File: src/rtl/sdram_pkg.sv
// Shared definitions for the SDRAM refresh logic.
//   T_REFI_CLKS  : clocks per auto-refresh interval (7.8 us at 50 MHz)
//   MAX_POSTPONE : owed-refresh saturation limit (JEDEC postpone limit)
//   URGENT_LEVEL : owed-refresh count at which the arbiter should pre-empt
//   state_t      : refresh scheduler FSM encoding
package sdram_pkg;

   localparam int T_REFI_CLKS  = 390;
   localparam int MAX_POSTPONE = 8;
   localparam int URGENT_LEVEL = 6;

   typedef enum logic [1:0] {
      WAIT_INIT = 2'd0,
      RUN       = 2'd1,
      PAUSED    = 2'd2
   } state_t;

endpackage

File: src/rtl/sdram_interval_timer.sv
// Reloadable down-counter marking refresh intervals.
//   clk, reset : clock, async active-high reset
//   run        : counting allowed in this cycle
//   hold       : freeze the counter (takes priority over run)
//   restart    : reload INTERVAL-1 on the next edge (highest priority)
//   tick       : one-cycle pulse while counting and the counter is 0
module sdram_interval_timer #(
   parameter int INTERVAL = 390,
   parameter int CNT_W    = 16
) (
   input  logic clk,
   input  logic reset,
   input  logic run,
   input  logic hold,
   input  logic restart,
   output logic tick
);

   localparam logic [CNT_W-1:0] RELOAD = CNT_W'(INTERVAL - 1);

   logic [CNT_W-1:0] count;
   logic             active;

   assign active = run && !hold && !restart;
   assign tick   = active && (count == '0);

   // Reloading on the tick edge makes the tick period exactly INTERVAL clocks.
   always_ff @(posedge clk or posedge reset) begin
      if (reset) begin
         count <= RELOAD;
      end else if (restart) begin
         count <= RELOAD;
      end else if (active) begin
         count <= (count == '0) ? RELOAD : count - CNT_W'(1);
      end
   end

endmodule

File: src/rtl/sdram_refresh_scheduler.sv
// Auto-refresh scheduler: interval timing, owed-refresh accounting and the
// req/ack handshake towards the SDRAM command sequencer.
//   clk, reset   : clock, async active-high reset
//   init_done    : SDRAM power-up sequence complete (level)
//   enable       : refresh scheduling enabled (level; low in self-refresh)
//   ref_ack      : one-cycle pulse, one AUTO REFRESH issued
//   clr_overflow : synchronous clear of the overflow flag
//   ref_req      : at least one refresh owed
//   ref_urgent   : owed count >= URGENT_AT
//   pending      : owed-refresh count
//   tick         : one-cycle pulse at each interval expiry
//   overflow     : sticky, an interval expired while already saturated
//
// state     | meaning
// WAIT_INIT | SDRAM not initialised; counter held at INTERVAL-1
// RUN       | counting intervals while enable is high
// PAUSED    | enable low; counter frozen, handshake still active
module sdram_refresh_scheduler
   import sdram_pkg::*;
#(
   parameter int INTERVAL    = T_REFI_CLKS,
   parameter int CNT_W       = 16,
   parameter int MAX_PENDING = MAX_POSTPONE,
   parameter int URGENT_AT   = URGENT_LEVEL,
   parameter int PEND_W      = 4
) (
   input  logic              clk,
   input  logic              reset,
   input  logic              init_done,
   input  logic              enable,
   input  logic              ref_ack,
   input  logic              clr_overflow,
   output logic              ref_req,
   output logic              ref_urgent,
   output logic [PEND_W-1:0] pending,
   output logic              tick,
   output logic              overflow
);

   localparam logic [PEND_W-1:0] PEND_MAX = PEND_W'(MAX_PENDING);
   localparam logic [PEND_W-1:0] PEND_URG = PEND_W'(URGENT_AT);

   state_t            state, state_nxt;
   logic [PEND_W-1:0] pend_nxt;
   logic              ovf_set;
   logic              restart;

   // Losing init_done reloads the timer in the same cycle it is seen.
   assign restart = (state == WAIT_INIT) || !init_done;

   sdram_interval_timer #(
      .INTERVAL (INTERVAL),
      .CNT_W    (CNT_W)
   ) u_timer (
      .clk     (clk),
      .reset   (reset),
      .run     (state == RUN),
      .hold    (!enable),
      .restart (restart),
      .tick    (tick)
   );

   always_comb begin
      state_nxt = state;
      if (!init_done) begin
         state_nxt = WAIT_INIT;
      end else begin
         case (state)
            WAIT_INIT: state_nxt = RUN;
            RUN:       if (!enable) state_nxt = PAUSED;
            PAUSED:    if (enable)  state_nxt = RUN;
            default:   state_nxt = WAIT_INIT;
         endcase
      end
   end

   // A tick and an ack in the same cycle cancel, so saturation is not
   // flagged when a refresh is being consumed as a new one comes due.
   always_comb begin
      pend_nxt = pending;
      ovf_set  = 1'b0;
      if (!init_done) begin
         pend_nxt = '0;
      end else if (tick && !ref_ack) begin
         if (pending == PEND_MAX) begin
            ovf_set = 1'b1;
         end else begin
            pend_nxt = pending + PEND_W'(1);
         end
      end else if (ref_ack && !tick) begin
         if (pending != '0) begin
            pend_nxt = pending - PEND_W'(1);
         end
      end
   end

   always_ff @(posedge clk or posedge reset) begin
      if (reset) begin
         state      <= WAIT_INIT;
         pending    <= '0;
         ref_req    <= 1'b0;
         ref_urgent <= 1'b0;
         overflow   <= 1'b0;
      end else begin
         state      <= state_nxt;
         pending    <= pend_nxt;
         ref_req    <= (pend_nxt != '0);
         ref_urgent <= (pend_nxt >= PEND_URG);
         if (ovf_set) begin
            overflow <= 1'b1;
         end else if (clr_overflow) begin
            overflow <= 1'b0;
         end
      end
   end

endmodule

File: config.mk
export PLATFORM = asap7
export DESIGN_NAME = sdram_refresh_scheduler
export DESIGN_NICKNAME = d
export VERILOG_FILES = /design/src/rtl/sdram_pkg.sv /design/src/rtl/sdram_interval_timer.sv /design/src/rtl/sdram_refresh_scheduler.sv
export SDC_FILE = /design/constraint.sdc
export NUM_CORES = 1
export LEC_CHECK = 0
export BUFFER_PORTS_ARGS = -buffer_cell BUFx2_ASAP7_75t_R
export CORE_MARGIN = 0.5
export CORE_UTILIZATION = 50
export CORNER = BC
export CTS_BUF_LIST = BUFx16f_ASAP7_75t_R
export DETAILED_ROUTE_END_ITERATION = 8
export PLACE_DENSITY = 0.75
export SETUP_SLACK_MARGIN = 20.0
export SYNTH_ARGS = -nofsm -noshare
export SYNTH_HDL_FRONTEND = slang
export SYNTH_HIERARCHICAL = 1
export SYNTH_MINIMUM_KEEP_SIZE = 0
export SYNTH_SLANG_ARGS = --single-unit
File: constraint.sdc
# times in ps, capacitances in fF
create_clock -name clk -period 380 [get_ports clk]
set_input_delay 38 -clock clk [delete_from_list [all_inputs] [get_ports clk]]
set_output_delay 38 -clock clk [all_outputs]
set_load 1 [all_outputs]
* Word-level counts from Yosys, hierarchy flattened
Index checks and enable logic that the tools add are counted.
** Operators by class
- Add/subtract/negate cells :: 3
- Equal/unequal tests :: 5
- Order comparisons :: 1
- Reduce and logical (&&, ||, !) cells :: 17
- Mux-type cells :: 17
** Operators by type and width (count)
- two-way mux 16 bit :: 3
- two-way mux 4 bit :: 5
- zero test 16 bit :: 1
- subtractor 16 x 1 -> 16 bit, second input constant :: 1
- nonzero test 4 bit :: 2
- two-way mux 2 bit :: 3
- inequality test 3 bit, second input constant :: 2
- one-hot mux 2 bit (3 select lines) :: 1
- logical AND 1 bit :: 5
- two-way mux 1 bit :: 5
- adder 4 x 1 -> 4 bit, second input constant :: 1
- == test 4 bit, second input constant :: 1
- >= comparator 4 x 3 -> 1 bit, second input constant :: 1
- zero test 1 bit :: 4
- nonzero test 2 bit :: 2
- subtractor 4 x 1 -> 4 bit, second input constant :: 1
- == test 2 x 1 -> 1 bit, second input constant :: 1
- == test 2 bit, second input constant :: 1
- zero test 2 bit :: 1
- AND reduction 2 bit :: 1
- logical OR 1 bit :: 1
** Storage, ports and cells
- Flip-flop bits (word level) :: 25
- Word-level logic and storage cells :: 49
- Output and inout port bits :: 8
- Input bits :: 6

* Longest topological paths before layout
Gate-level depths: netlist of run 1.
- Word-level depth :: 11
- Gate-level depth with buffers :: 11
- Depth with buffers taken out :: 10

* Cells and area by module
Netlist of run 1, hierarchy kept.
** Modules (own cells, without submodules)
- sdram_interval_timer :: area each 12.480 um^2, instances 1, cells an instance 77
- sdram_refresh_scheduler :: area each 8.267 um^2, instances 1, cells an instance 65

* Worst setup path after synthesis of run 1
OpenSTA, ideal clock, no wires.
- Path type :: register to register
- Start point :: register u_timer.count[10]
- End point :: register ref_req
- Cell stages (with the launch flop) :: 10
- Arrival time :: 288.5 ps
- Buffers on the path :: 0
- Period minus slack after synthesis :: 294.5 ps
- Setup slack :: 85.5 ps
- Cells stage by stage :: DFFASRHQNx1 -> AND4x2 -> AND5x1 -> AND4x2 -> AND2x2 -> INVx4 -> OR5x1 -> OA211x2 -> OA21x2 -> OR4x1
** On the way
- Word-level cells in the longest chain between the ends :: 8
- Elaborated cells on any way between the ends :: 9
- Those cells by class :: mux: 3; reduce/logical: 6
** RTL lines
- start, declared :: line sdram_interval_timer.sv:21 : logic [CNT_W-1:0] count;
- start signal, assigned :: line sdram_interval_timer.sv:34 : count <= (count == '0) ? RELOAD : count - CNT_W'(1);
- zero test 16 bit * :: line sdram_interval_timer.sv:25 : assign tick = active && (count == '0);
- logical AND 1 bit * :: line sdram_interval_timer.sv:25
- via tick :: line sdram_refresh_scheduler.sv:36 : output logic tick,
- zero test 1 bit :: line sdram_refresh_scheduler.sv:90 : end else if (ref_ack && !tick) begin
- logical AND 1 bit :: line sdram_refresh_scheduler.sv:90
- two-way mux 4 bit :: line sdram_refresh_scheduler.sv:90
- two-way mux 4 bit * :: line sdram_refresh_scheduler.sv:84 : end else if (tick && !ref_ack) begin
- two-way mux 4 bit * :: line sdram_refresh_scheduler.sv:82 : if (!init_done) begin
- via pend_nxt[3] :: line sdram_refresh_scheduler.sv:44 : logic [PEND_W-1:0] pend_nxt;
- nonzero test 4 bit * :: line sdram_refresh_scheduler.sv:107 : ref_req <= (pend_nxt != '0);
- end signal, assigned :: line sdram_refresh_scheduler.sv:107
- end, declared :: line sdram_refresh_scheduler.sv:33 : output logic ref_req,
Mark *: on every way through the listed nets, which the timed path passes. The rest lies on a longest branch.
A chain may end at the register's enable or synchronous reset.

* Worst setup path after layout of run 1
- Start point :: register u_timer.count[10]
- End point :: register ref_req
** On the way
- Word-level cells in the longest chain between the ends :: 8
- Elaborated cells on any way between the ends :: 9
- Those cells by class :: mux: 3; reduce/logical: 6
** RTL lines (line)
- zero test 16 bit * :: sdram_interval_timer.sv:25
- logical AND 1 bit * :: sdram_interval_timer.sv:25
- zero test 1 bit :: sdram_refresh_scheduler.sv:90
- logical AND 1 bit :: sdram_refresh_scheduler.sv:90
- two-way mux 4 bit :: sdram_refresh_scheduler.sv:90
- two-way mux 4 bit * :: sdram_refresh_scheduler.sv:84
- two-way mux 4 bit * :: sdram_refresh_scheduler.sv:82
- via pend_nxt[3] :: sdram_refresh_scheduler.sv:44
- nonzero test 4 bit * :: sdram_refresh_scheduler.sv:107
Marked as above.

==> results of run 1 <==
## flip-flops by register name, indices dropped and copies added, names as in the netlist
register and flops:
pending 4, ref_urgent 1, overflow 1, state 2
u_timer/count 16, ref_req 1
## cell families (layout without fill, tap and decap cells)
family / after synthesis / after routing
AOI/OAI and AO/OA: 28 / 28
and+or+nand+nor: 56 / 56
xor gates and xnor gates: 9 / 9
buffers and inverters: 21 / 35
other: 2 / 25
DFF: 25 / 25
adders and majority gates: 1 / 1
## per-layer routing
metal | vias to the layer above | routed length (um)
M5 | 0 | 8
M4 | 13 | 26
M1 | 543 | -
M7 | - | 0
M3 | 67 | 173
M6 | 0 | 0
M2 | 781 | 145
## placed cells by master, fill, tap and decap left out, types with 2 or more instances in the layout
cell | synthesis | final
DFFASRHQNx1_ASAP7_75t_R | 25 | 25
TIEHIx1_ASAP7_75t_R | 2 | 25
INVx1_ASAP7_75t_R | 16 | 17
AND2x2_ASAP7_75t_R | 13 | 13
AND3x1_ASAP7_75t_R | 13 | 13
BUFx2_ASAP7_75t_R | 2 | 13
AO21x1_ASAP7_75t_R | 8 | 8
OA21x2_ASAP7_75t_R | 8 | 8
NAND2x1_ASAP7_75t_R | 7 | 7
AND4x1_ASAP7_75t_R | 6 | 6
XOR2x2_ASAP7_75t_R | 5 | 5
AOI21x1_ASAP7_75t_R | 5 | 5
OR4x1_ASAP7_75t_R | 4 | 4
AND5x1_ASAP7_75t_R | 4 | 4
XNOR2x2_ASAP7_75t_R | 4 | 4
AOI211x1_ASAP7_75t_R | 3 | 3
BUFx16f_ASAP7_75t_R | 0 | 3
AND4x2_ASAP7_75t_R | 3 | 3
OA211x2_ASAP7_75t_R | 2 | 2
NOR2x1_ASAP7_75t_R | 2 | 2
## layout make-up
class                      instances  share of cell area
tie                               25             0.04417
multi-input combinational         94              0.4058
timing repair buffer              13             0.03828
inverter                          18             0.03416
tap                               46             0.05418
sequential                        25              0.3828
clock inverter                     1            0.001767
clock buffer                       3             0.03887
## critical path, cell delays in order (launching register included)
cell	delay, ps
DFFASRHQNx1_ASAP7_75t_R	51
AND4x2_ASAP7_75t_R	37
AND5x1_ASAP7_75t_R	32
AND4x2_ASAP7_75t_R	33
AND2x2_ASAP7_75t_R	28
INVx4_ASAP7_75t_R	10
OR5x1_ASAP7_75t_R	37
OA211x2_ASAP7_75t_R	28
OA21x2_ASAP7_75t_R	19
OR4x1_ASAP7_75t_R	25
## power by group through the flow
stage | clock network, uW | logic (uW) | registers (uW)
after floorplan | 0 | 22.7 | 66.8
after global placement | 0 | 25.5 | 67.7
after detailed placement | 0 | 25.8 | 67.8
after CTS | 108 | 25.9 | 66.8
after global routing | 111 | 27.2 | 66.8
final | 107 | 26.0 | 66.8
## worst paths after layout
check	startpoint	endpoint	slack (ps)	cells past startpoint
max	u_timer/count[10]$_DFFE_PP0P_	ref_req$_DFF_PP0_	72	9
min	reset	overflow$_DFFE_PP0P_	21	2
max reg2reg	u_timer/count[10]$_DFFE_PP0P_	ref_req$_DFF_PP0_	72	9
min reg2reg	u_timer/count[15]$_DFFE_PP0P_	u_timer/count[15]$_DFFE_PP0P_	40	1
max in group asynchronous	reset	u_timer/count[7]$_DFFE_PP1P_	299	2
min in group clk	clr_overflow	overflow$_DFFE_PP0P_	26	3
## synthesized netlist by cell type (2+ instances only)
cell type	n	area [sq um]
AND2x2_ASAP7_75t_R	13	1.137
XNOR2x2_ASAP7_75t_R	4	0.6415
XOR2x2_ASAP7_75t_R	5	0.8019
AND4x1_ASAP7_75t_R	6	0.6124
AO21x1_ASAP7_75t_R	8	0.6998
AOI211x1_ASAP7_75t_R	3	0.5249
TIEHIx1_ASAP7_75t_R	2	0.08748
AOI21x1_ASAP7_75t_R	5	0.5832
DFFASRHQNx1_ASAP7_75t_R	25	9.477
BUFx2_ASAP7_75t_R	2	0.1458
OR4x1_ASAP7_75t_R	4	0.4082
AND5x1_ASAP7_75t_R	4	0.4666
AND4x2_ASAP7_75t_R	3	0.3499
NAND2x1_ASAP7_75t_R	7	0.6124
INVx1_ASAP7_75t_R	16	0.6998
AND3x1_ASAP7_75t_R	13	1.137
NOR2x1_ASAP7_75t_R	2	0.1750
OA21x2_ASAP7_75t_R	8	0.8165
OA211x2_ASAP7_75t_R	2	0.2333
## stage by stage
step | power [uW] | util | setup slack [ps] | hold slack (ps) | instances
floorplan | 89.54 | - | 85.46 | 35.14 | 165
global placement | 93.18 | 0.6002 | 80.78 | 39.72 | 221
detailed placement | 93.58 | 0.6002 | 75.73 | 40.07 | 221
CTS | 200.8 | 0.6256 | 74.00 | 21.65 | 225
global route | 205.3 | 0.6256 | 68.09 | 22.34 | 225
finish | 199.9 | 0.6256 | 72.43 | 21.50 | 225
==> metrics.sh, run 1 <==
STATUS='completed'
POWER_SWITCHING_SHARE=0.2642
CLOCKROOTBUFFER='BUFx16f_ASAP7_75t_R'
VIAS=1404
POWER_DENSITY_nW_PER_UM2=8076
AREA_OF_THE_MAPPED_NETLIST_SQ_UM=20.75
FINALCLOCKSKEW_PS=1.574
PROPORTION_OF_SYNTHESIZED_CHIP_AREA_IN_SEQUENTIAL_CELLS=0.4568
SYNTHESIZED_INSTANCE_COUNT=142
GRT_OVERFLOW=0
CTS.SINKS=25
WORST-PATH-MAX-FANOUT=8
PLACEMENT_ROWS=23
INITIAL_CORE_UTILIZATION=0.5243
MIN_PATH_TYPE='in -> async'
GRTUSAGEM2=0.1985
CLOCK.FMAX_MHz=3251
GRT_USE_M3=0.1601
WORSTSETUPPATHTYPE='reg -> reg'
YS.WARNINGS.COUNT=33
CP_DATA_REQUIRED_TIME_PS=404
FINAL.FILL_COUNT=210
FINALNETCOUNT=186
HIGHEST_IR_DROP_SEEN_ON_VDD_V=0.003310
POWER_FRAC_CLOCK=0.536
FP.DIEAREA_SQ_UM=55.37
SLEW_LIMIT_FAILS=0
DETAILED_PLACE.AREA_SQ_UM=23.75
NUM_ANTENNA_CELLS=0
DRIVE_ABOVE_1_SHARE=0.3240
SYNTH_FA_HA_AREA_FRAC=0.006325
LAYOUT.AREA.SEQ_SQ_UM=9.477
TIMING_WORST_SLEW_PIN_VALUE_PS=109.9
SHARE_COMB_OF_TOTAL_POWER=0.130
ROUTE.DETAILED.WL_PER_INST_UM=1.569
PLACE_HPWL_UM=274.1
CTS_BUFFER_DEPTH=2
DESIGN.PORTCOUNT=14
FINAL-SETUP-VIOL-COUNT=0
P_SWITCHING_uW=52.82
GRT_FIRST_PASS_WIRELENGTH_UM=584
CTS_TREE='built'
CLKSLEWWORSTSETUPHOLDPATHS_PS=9
CP_DATA_ARRIVAL_TIME_PS=331
CTS_HOLD_BUF=0
SETUP_TNS_FINAL_PS=0
AREA.GROWTH.SYNTH_TO_FINAL_PCT=19.33
DIE_X_UM=7.441
CRITICAL_PATH.ENDPOINT_TYPE='flop'
GRT_USE_M4=0.01993
SYNTH_COMB_AREA_LEADER='simple AND/OR/NAND/NOR gates'
PIN_COUNT_OF_THE_BIGGEST_NET_ENTERING_GLOBAL_ROUTING=17
POSTSYNTH.TOPFLOPCELL='DFFASRHQNx1_ASAP7_75t_R'
CTS-BUFFERS-INSERTED=3
DRC=0
FINISHED_LAYOUT_CELL_AREA_SQ_UM=24.76
YOSYS.AREA_SHARE.XOR_XNOR=0.06957
POWER_FRAC_SEQ=0.334
UNREPAIRED_SETUP_ENDPOINTS_AFTER_GLOBAL_ROUTING='false'
HTREE_NUM_LEVELS=1
FINAL_HOLD_VIOL_COUNT=0
AVGVIACOUNTPERCELL=6.240
GR-MAX-USAGE-LAYER='M2'
DRTITER0DRC=24
GRT_UTIL_ALL_LAYERS=0.08171
DETAIL-ROUTE-ANTENNA-NETS=0
FINAL_WORST_PATH_CYCLE_SHARE=0.8094
PERIOD_NEEDED_PS=307.6
WORSTSKEWPAIRLATENCY_PS=29
VIAS_IN_THE_FIRST_GLOBAL_ROUTE=1328
FP.COREAREA_SQ_UM=39.57
IO_BUFFER_COUNT=13
WORST_SETUP_PATH_START_KIND='flop'
POST_SYNTH_AND_OR_NAND_NOR_AREA_FRACTION=0.2579
SLEW-LIMIT-HEADROOM=0.6567
SYNTHESIZED_AREA_FRACTION_OCCUPIED_BY_AO_OA_AOI_AND_OAI_CELLS=0.1504
TOTALWIRELENGTH_UM=353
CELL_INTERNAL_PWR_uW=147.1
GP_ROUTABILITY_CONGESTION=0.4980
MULTI_INPUT_AREA_SQ_UM=10.05
MAX_CAP_VIOL_COUNT=0
SYNTH_SEQ_CELLS=25
NETLIST-CELL-TYPE-COUNT=29
POST_CTS_RESIZED=0
DIE_HEIGHT_UM=7.441
POSTSYNTH.ASYNCRESETSHARE=1.000
LEAKAGEPOWER_uW=0.01296
POSTCTSSETUPBUFFERS=0
DRT_FIRST_PASS_ITERS=3
SYN_AREA_PER_CELL_SQ_UM=0.1461
Power figures use the tool's default switching activity.
==> run 2, diff against run 1 <==
--- a/config.mk
+++ b/config.mk
@@ -11,7 +11,7 @@
 export CORNER = BC
 export CTS_BUF_LIST = BUFx16f_ASAP7_75t_R
 export DETAILED_ROUTE_END_ITERATION = 8
-export PLACE_DENSITY = 0.75
+export PLACE_DENSITY = 0.77
 export SETUP_SLACK_MARGIN = 20.0
 export SYNTH_ARGS = -nofsm -noshare
 export SYNTH_HDL_FRONTEND = slang
==> constraint.sdc (replaced) <==
# times in ps, capacitances in fF
create_clock -name clk -period 280 [get_ports clk]
set_input_delay 28 -clock clk [delete_from_list [all_inputs] [get_ports clk]]
set_output_delay 28 -clock clk [all_outputs]
set_load 1 [all_outputs]
==> metrics.sh, run 2 (same netlist as run 1, synthesis figures left out) <==
FINAL-SETUP-VIOL-COUNT=0
STATUS='completed'
DIE_X_UM=7.441
HTREE_NUM_LEVELS=1
LARGEST_REGISTER_FFS=16
MAX_CAP_VIOL_COUNT=0
CTS_HOLD_BUF=0
DRIVE_ABOVE_1_SHARE=0.3717
TOP_REGISTER='u_timer/count'
FINAL_WORST_PATH_CYCLE_SHARE=0.9334
GRT_FIRST_PASS_WIRELENGTH_UM=629
DESIGN.PORTCOUNT=14
PLACE_HPWL_UM=276.6
CLKSLEWWORSTSETUPHOLDPATHS_PS=9
CELL_INTERNAL_PWR_uW=202.7
CRITICAL_PATH.ENDPOINT_TYPE='flop'
PLACEMENT_ROWS=23
FINAL_CELL_MIX='25 x DFFASRHQNx1_ASAP7_75t_R, 25 x TIEHIx1_ASAP7_75t_R, 16 x INVx1_ASAP7_75t_R, 13 x AND3x1_ASAP7_75t_R, 13 x BUFx2_ASAP7_75t_R'
FINAL.FILL_COUNT=215
TIMING.RR.END='ref_req$_DFF_PP0_'
R2R.WORST_PATH.CELLS=9
TOP_SIGNAL_LAYER_USED='M5'
SLEW-LIMIT-HEADROOM=0.6694
P_SWITCHING_uW=78.93
CLOCK.FMAX_MHz=3826
MULTI_INPUT_AREA_SQ_UM=10.10
TOTALWIRELENGTH_UM=363
FINALNETCOUNT=198
FINAL_HOLD_VIOL_COUNT=0
PIN_COUNT_OF_THE_BIGGEST_NET_ENTERING_GLOBAL_ROUTING=17
HIGHEST_IR_DROP_SEEN_ON_VDD_V=0.004349
AVGVIACOUNTPERCELL=6.249
SHARE_COMB_OF_TOTAL_POWER=0.136
WORST-PATH-MAX-FANOUT=6
LAYOUT.AREA.SEQ_SQ_UM=9.477
GP_ROUTABILITY_CONGESTION=0.5503
DETAIL_ROUTE.WIRELENGTH.M2_UM=145
GRT_UTIL_ALL_LAYERS=0.08726
WORST_SETUP_PATH_START_KIND='flop'
DRT_FIRST_PASS_ITERS=3
ROUTED-WL-M4_UM=25
ROUTE.DETAILED.WL_PER_INST_UM=1.532
VIAS=1481
NUM_ANTENNA_CELLS=0
CP_DATA_ARRIVAL_TIME_PS=286
DIE_HEIGHT_UM=7.441
CP_DATA_REQUIRED_TIME_PS=305
CTS_BUFFER_DEPTH=2
FP.COREAREA_SQ_UM=39.57
POWER_FRAC_SEQ=0.318
WORSTSETUPPATHTYPE='reg -> reg'
POWER_DENSITY_nW_PER_UM2=10870
GRT_OVERFLOW=0
IO_BUFFER_COUNT=13
DETAIL-ROUTE-ANTENNA-NETS=0
FP.DIEAREA_SQ_UM=55.37
CLOCKROOTBUFFER='BUFx16f_ASAP7_75t_R'
VIAS_IN_THE_FIRST_GLOBAL_ROUTE=1400
CTS_TREE='built'
POWER_SWITCHING_SHARE=0.2802
WORST_HOLD_SLACK_PS=11.90
TIMING_WORST_SLEW_PIN_VALUE_PS=105.8
LEAKAGEPOWER_uW=0.01450
INITIAL_CORE_UTILIZATION=0.5243
WORST-R2R-SETUP-SLACK_PS=19
UNREPAIRED_SETUP_ENDPOINTS_AFTER_GLOBAL_ROUTING='true'
LARGEST_REGISTERS='u_timer/count x16, pending x4, state x2'
FINALCLOCKSKEW_PS=1.724
PERIOD_NEEDED_PS=261.4
SLEW_LIMIT_FAILS=0
WORSTSKEWPAIRLATENCY_PS=29
FINALCOREUTILIZATION=0.6548
WORSTREG2REGSTART='u_timer/count[12]$_DFFE_PP0P_'
CTS-BUFFERS-INSERTED=3
DRTITER0DRC=39
POWER_FRAC_CLOCK=0.546
AREA.GROWTH.SYNTH_TO_FINAL_PCT=24.88
M3_LENGTH_UM=183
CTS.SINKS=25
MIN_PATH_TYPE='in -> async'
DRC=0
==> run 2: cell types whose count changed in the layout (fill, tap and decap cells not counted), sizes merged <==
cell / delta
BUF: +12
==> run 2: metal layers <==
layer / GRT usage / up-vias
M7: 0 / -
M6: 0 / 0
M5: 0.02564 / 0
M4: 0.01476 / 12
M3: 0.1750 / 81
M2: 0.2116 / 821
M1: - / 567
==> run 2: worst max-delay path by stage <==
stage	from	to	slack, ps	cells past startpoint
after detailed placement	u_timer/count[10]$_DFFE_PP0P_	ref_req$_DFF_PP0_	4	9
after floorplan	u_timer/count[10]$_DFFE_PP0P_	ref_req$_DFF_PP0_	-4	9
after global routing	u_timer/count[12]$_DFFE_PP0P_	ref_req$_DFF_PP0_	14	9
after CTS	u_timer/count[12]$_DFFE_PP0P_	ref_req$_DFF_PP0_	21	9
final	u_timer/count[12]$_DFFE_PP0P_	ref_req$_DFF_PP0_	19	9
after global placement	u_timer/count[10]$_DFFE_PP0P_	ref_req$_DFF_PP0_	7	9
==> run 2: cell type report <==
| type | instances | share of cell area |
|---|---|---|
| clock buffers | 3 | 0.03714 |
| clock inverters | 1 | 0.003376 |
| inverters | 18 | 0.03264 |
| multi-input cells | 94 | 0.3900 |
| flip-flops and latches | 25 | 0.3658 |
| well taps | 46 | 0.05177 |
| tie cells | 25 | 0.04221 |
| repair buffers | 25 | 0.07710 |
==> run 2: what timing repair did <==
action / in CTS / in global routing
resized for setup: 0 / 0
pin swaps: 3 / 0
setup endpoints to repair: 2 / 1
setup buffers: 4 / 0
==> run 2: metrics by stage <==
step	TNS, ps	power (uW)	area (sq um)	setup WS [ps]	cells
finish	0	281.7	25.91	18.64	237
floorplan	-3.686	121.6	21.81	-3.686	165
CTS	0	281.6	25.91	21.11	237
global route	0	286.6	25.91	13.98	237
detailed placement	0	129.0	24.51	4.298	229
global placement	0	128.5	24.51	6.986	229
==> run 2: critical path, stage by stage, from the launching register on <==
cell	delay [ps]
DFFASRHQNx1_ASAP7_75t_R	43
AND4x2_ASAP7_75t_R	28
AND5x1_ASAP7_75t_R	28
AND4x2_ASAP7_75t_R	27
AND2x4_ASAP7_75t_R	17
INVx4_ASAP7_75t_R	7
OR5x1_ASAP7_75t_R	36
OA211x2_ASAP7_75t_R	28
OA21x2_ASAP7_75t_R	19
OR4x1_ASAP7_75t_R	23
==> run 2: power groups by stage <==
stage	Combinational, uW	Sequential [uW]	Clock (uW)
global placement	37.6	90.9	0
floorplan	30.9	90.7	0
detailed placement	38.0	91.0	0
finish	38.3	89.4	154
global route	40.5	89.6	156
CTS	38.1	89.5	154
==> run 3, diff against run 2 <==
--- a/config.mk
+++ b/config.mk
@@ -5,14 +5,17 @@
 export SDC_FILE = /design/constraint.sdc
 export NUM_CORES = 1
 export LEC_CHECK = 0
+export ABC_AREA = 1
 export BUFFER_PORTS_ARGS = -buffer_cell BUFx2_ASAP7_75t_R
 export CORE_MARGIN = 0.5
 export CORE_UTILIZATION = 50
 export CORNER = BC
 export CTS_BUF_LIST = BUFx16f_ASAP7_75t_R
+export CTS_CLUSTER_SIZE = 10
 export DETAILED_ROUTE_END_ITERATION = 8
 export PLACE_DENSITY = 0.77
 export SETUP_SLACK_MARGIN = 20.0
+export SLEW_MARGIN = 20
 export SYNTH_ARGS = -nofsm -noshare
 export SYNTH_HDL_FRONTEND = slang
 export SYNTH_HIERARCHICAL = 1
==> metrics.sh, run 3 <==
WORSTSKEWPAIRLATENCY_PS=30
DRC=0
PIN_COUNT_OF_THE_BIGGEST_NET_ENTERING_GLOBAL_ROUTING=17
PLACE_HPWL_UM=323.9
CP_DATA_ARRIVAL_TIME_PS=266
FINAL_HOLD_VIOL_COUNT=0
NUM_ANTENNA_CELLS=0
DESIGN.PORTCOUNT=14
HTREE_NUM_LEVELS=1
FINALPOWER_uW=332.3
CTS_BUFFER_DEPTH=2
FINAL_WORST_PATH_CYCLE_SHARE=0.8983
PERIOD_NEEDED_PS=251.5
YS.WARNINGS.COUNT=33
CLOCKROOTBUFFER='BUFx16f_ASAP7_75t_R'
DETAIL_ROUTE.WIRELENGTH.M2_UM=157
MAX_CAP_VIOL_COUNT=0
DIE_X_UM=8.300
FP.COREAREA_SQ_UM=50.80
YOSYSMOSTFREQUENTCELL='NAND2x1_ASAP7_75t_R'
CP_DATA_REQUIRED_TIME_PS=295
LARGEST_REGISTERS='u_timer/count x16, pending x4, state x2'
CTS_TREE='built'
ROUTED-WL-M4_UM=23
TOTALWIRELENGTH_UM=405
M3_LENGTH_UM=214
FINALNETCOUNT=234
R2R.WORST_PATH.CELLS=11
GRT_FIRST_PASS_WIRELENGTH_UM=690
POSTSYNTH.TOPFLOPCELL='DFFASRHQNx1_ASAP7_75t_R'
TOP_REGISTER='u_timer/count'
SYNTH.LARGEST_AREA_CELL='DFFASRHQNx1_ASAP7_75t_R'
LARGEST_REGISTER_FFS=16
UNREPAIRED_SETUP_ENDPOINTS_AFTER_GLOBAL_ROUTING='false'
GRT_UTIL_ALL_LAYERS=0.08051
FINAL_CELL_MIX='28 x NAND2x1_ASAP7_75t_R, 25 x DFFASRHQNx1_ASAP7_75t_R, 25 x TIEHIx1_ASAP7_75t_R, 21 x INVx1_ASAP7_75t_R, 15 x AOI21x1_ASAP7_75t_R'
CTS_HOLD_BUF=0
GRT_OVERFLOW=0
MIN_PATH_TYPE='in -> reg'
DRTITER0DRC=27
VIAS_IN_THE_FIRST_GLOBAL_ROUTE=1562
POWER_DENSITY_nW_PER_UM2=10950
STATUS='completed'
CLKSLEWWORSTSETUPHOLDPATHS_PS=10
LEAKAGEPOWER_uW=0.01561
ROUTE.DETAILED.WL_PER_INST_UM=1.452
SYNTH_SEQ_CELLS=25
HOLDPATHSTAGES=2
TIMING_WORST_SLEW_PIN_VALUE_PS=111.5
FINALCLOCKSKEW_PS=2.150
INITIAL_CORE_UTILIZATION=0.5247
FINAL.FILL_COUNT=272
SYN_AREA_PER_CELL_SQ_UM=0.1388
WORST_SETUP_PATH_START_KIND='flop'
WORSTSETUPPATHTYPE='reg -> reg'
GP_ROUTABILITY_CONGESTION=0.5589
CRITICAL_PATH.ENDPOINT_TYPE='flop'
SETUP_TNS_FINAL_PS=0
CLOCK.FMAX_MHz=3976
AREA.GROWTH.SYNTH_TO_FINAL_PCT=13.90
POSTSYNTH.ASYNCRESETSHARE=1.000
DIE_HEIGHT_UM=8.300
POSTCTSSETUPBUFFERS=0
SYNTH_TOP_AREA_FRAC=0.3556
SYNTHESIZED_INSTANCE_COUNT=192
PROPORTION_OF_SYNTHESIZED_CHIP_AREA_IN_SEQUENTIAL_CELLS=0.3556
VIAS=1657
DETAIL-ROUTE-ANTENNA-NETS=0
WORST-PATH-MAX-FANOUT=6
IO_BUFFER_COUNT=13
CTS.SINKS=25
DRT_FIRST_PASS_ITERS=3
CTS-BUFFERS-INSERTED=3
HIGHEST_IR_DROP_SEEN_ON_VDD_V=0.003853
PLACEMENT_ROWS=26
FINAL-SETUP-VIOL-COUNT=0
SLEW-LIMIT-HEADROOM=0.6514
NETLIST-CELL-TYPE-COUNT=35
SYNTH_AREA_LEADERS='DFFASRHQNx1_ASAP7_75t_R 36%, NAND2x1_ASAP7_75t_R 9.2%, AOI21x1_ASAP7_75t_R 6.6%, NOR2x2_ASAP7_75t_R 5.5%, OAI21x1_ASAP7_75t_R 5.3%'
SYNTHTOPCELLSBYCOUNT='28 x NAND2x1_ASAP7_75t_R, 25 x DFFASRHQNx1_ASAP7_75t_R, 21 x INVx1_ASAP7_75t_R'
DRIVE_ABOVE_1_SHARE=0.2555
AVGVIACOUNTPERCELL=5.939
SLEW_LIMIT_FAILS=0
POST_CTS_RESIZED=0
FP.DIEAREA_SQ_UM=68.89
AREA_OF_THE_MAPPED_NETLIST_SQ_UM=26.65
LAYOUT_COMMONEST_CELL='NAND2x1_ASAP7_75t_R'
-- run 3: cell families (layout without fill, tap and decap cells) --
| group | Yosys count | count (layout) | share of synthesized area |
|---|---|---|---|
| flops | 25 | 25 | 0.3556 |
| other cells | 2 | 25 | 0.003282 |
| buf+inv | 34 | 46 | 0.08862 |
| xor+xnor | 3 | 3 | 0.01805 |
| simple gates | 85 | 85 | 0.3556 |
| compound gates | 43 | 43 | 0.1789 |
-- run 3: critical path, cell delays in order (launching register included) --
cell	delay [ps]
DFFASRHQNx1_ASAP7_75t_R	51
NAND2x1_ASAP7_75t_R	13
NOR2x2_ASAP7_75t_R	18
AND2x2_ASAP7_75t_R	24
AND5x1_ASAP7_75t_R	37
INVx3_ASAP7_75t_R	10
NOR2x2_ASAP7_75t_R	17
INVx4_ASAP7_75t_R	11
OA21x2_ASAP7_75t_R	16
AOI21x1_ASAP7_75t_R	14
AOI21x1_ASAP7_75t_R	12
NAND2x2_ASAP7_75t_R	11
-- run 3: metal layers --
metal / share of wire / vias up / GRT usage
M5: 0.025 / 0 / 0.02303
M4: 0.057 / 14 / 0.01346
M2: 0.39 / 920 / 0.1920
M6: 0 / 0 / 0
M1: - / 659 / -
M3: 0.53 / 64 / 0.1631
M7: 0 / - / 0
-- run 3: worst paths after layout --
check	from	endpoint	slack [ps]
worst max-delay path	u_timer/count[0]$_DFFE_PP1P_	ref_req$_DFF_PP0_	28
worst min-delay path	clr_overflow	overflow$_DFFE_PP0P_	6
worst max register to register	u_timer/count[0]$_DFFE_PP1P_	ref_req$_DFF_PP0_	28
worst min register to register	overflow$_DFFE_PP0P_	overflow$_DFFE_PP0P_	41
max in group asynchronous	reset	u_timer/count[2]$_DFFE_PP1P_	206
min in group asynchronous	reset	ref_req$_DFF_PP0_	12
-- run 3: layout make-up --
cell class	count	area, sq um	area share
inverter	29	1.575	0.05187
tie	25	1.094	0.03602
clock buffer	3	0.9623	0.03170
multi-input combinational	131	14.73	0.4851
tap	52	1.516	0.04995
sequential	25	9.477	0.3122
timing repair buffer	13	0.9477	0.03122
clock inverter	1	0.05832	0.001921
-- run 3: metrics by stage --
step / cell area, sq um / utilization / hold slack [ps] / setup slack, ps / cells
after detailed placement: 29.34 / 0.5775 / 36.06 / 23.50 / 275
final: 30.36 / 0.5976 / 5.852 / 28.47 / 279
after global placement: 29.34 / 0.5775 / 35.43 / 26.85 / 275
after global routing: 30.36 / 0.5976 / 4.721 / 21.88 / 279
after CTS: 30.36 / 0.5976 / 4.667 / 30.37 / 279
after floorplan: 27.66 / - / 22.89 / 40.46 / 215
-- run 3: power by group --
part	leakage, uW	internal (uW)	switching [uW]
sequential	0.00265	96.5	11.4
combinational	0.0120	27.7	47.6
clock	0.00101	99.1	50.0
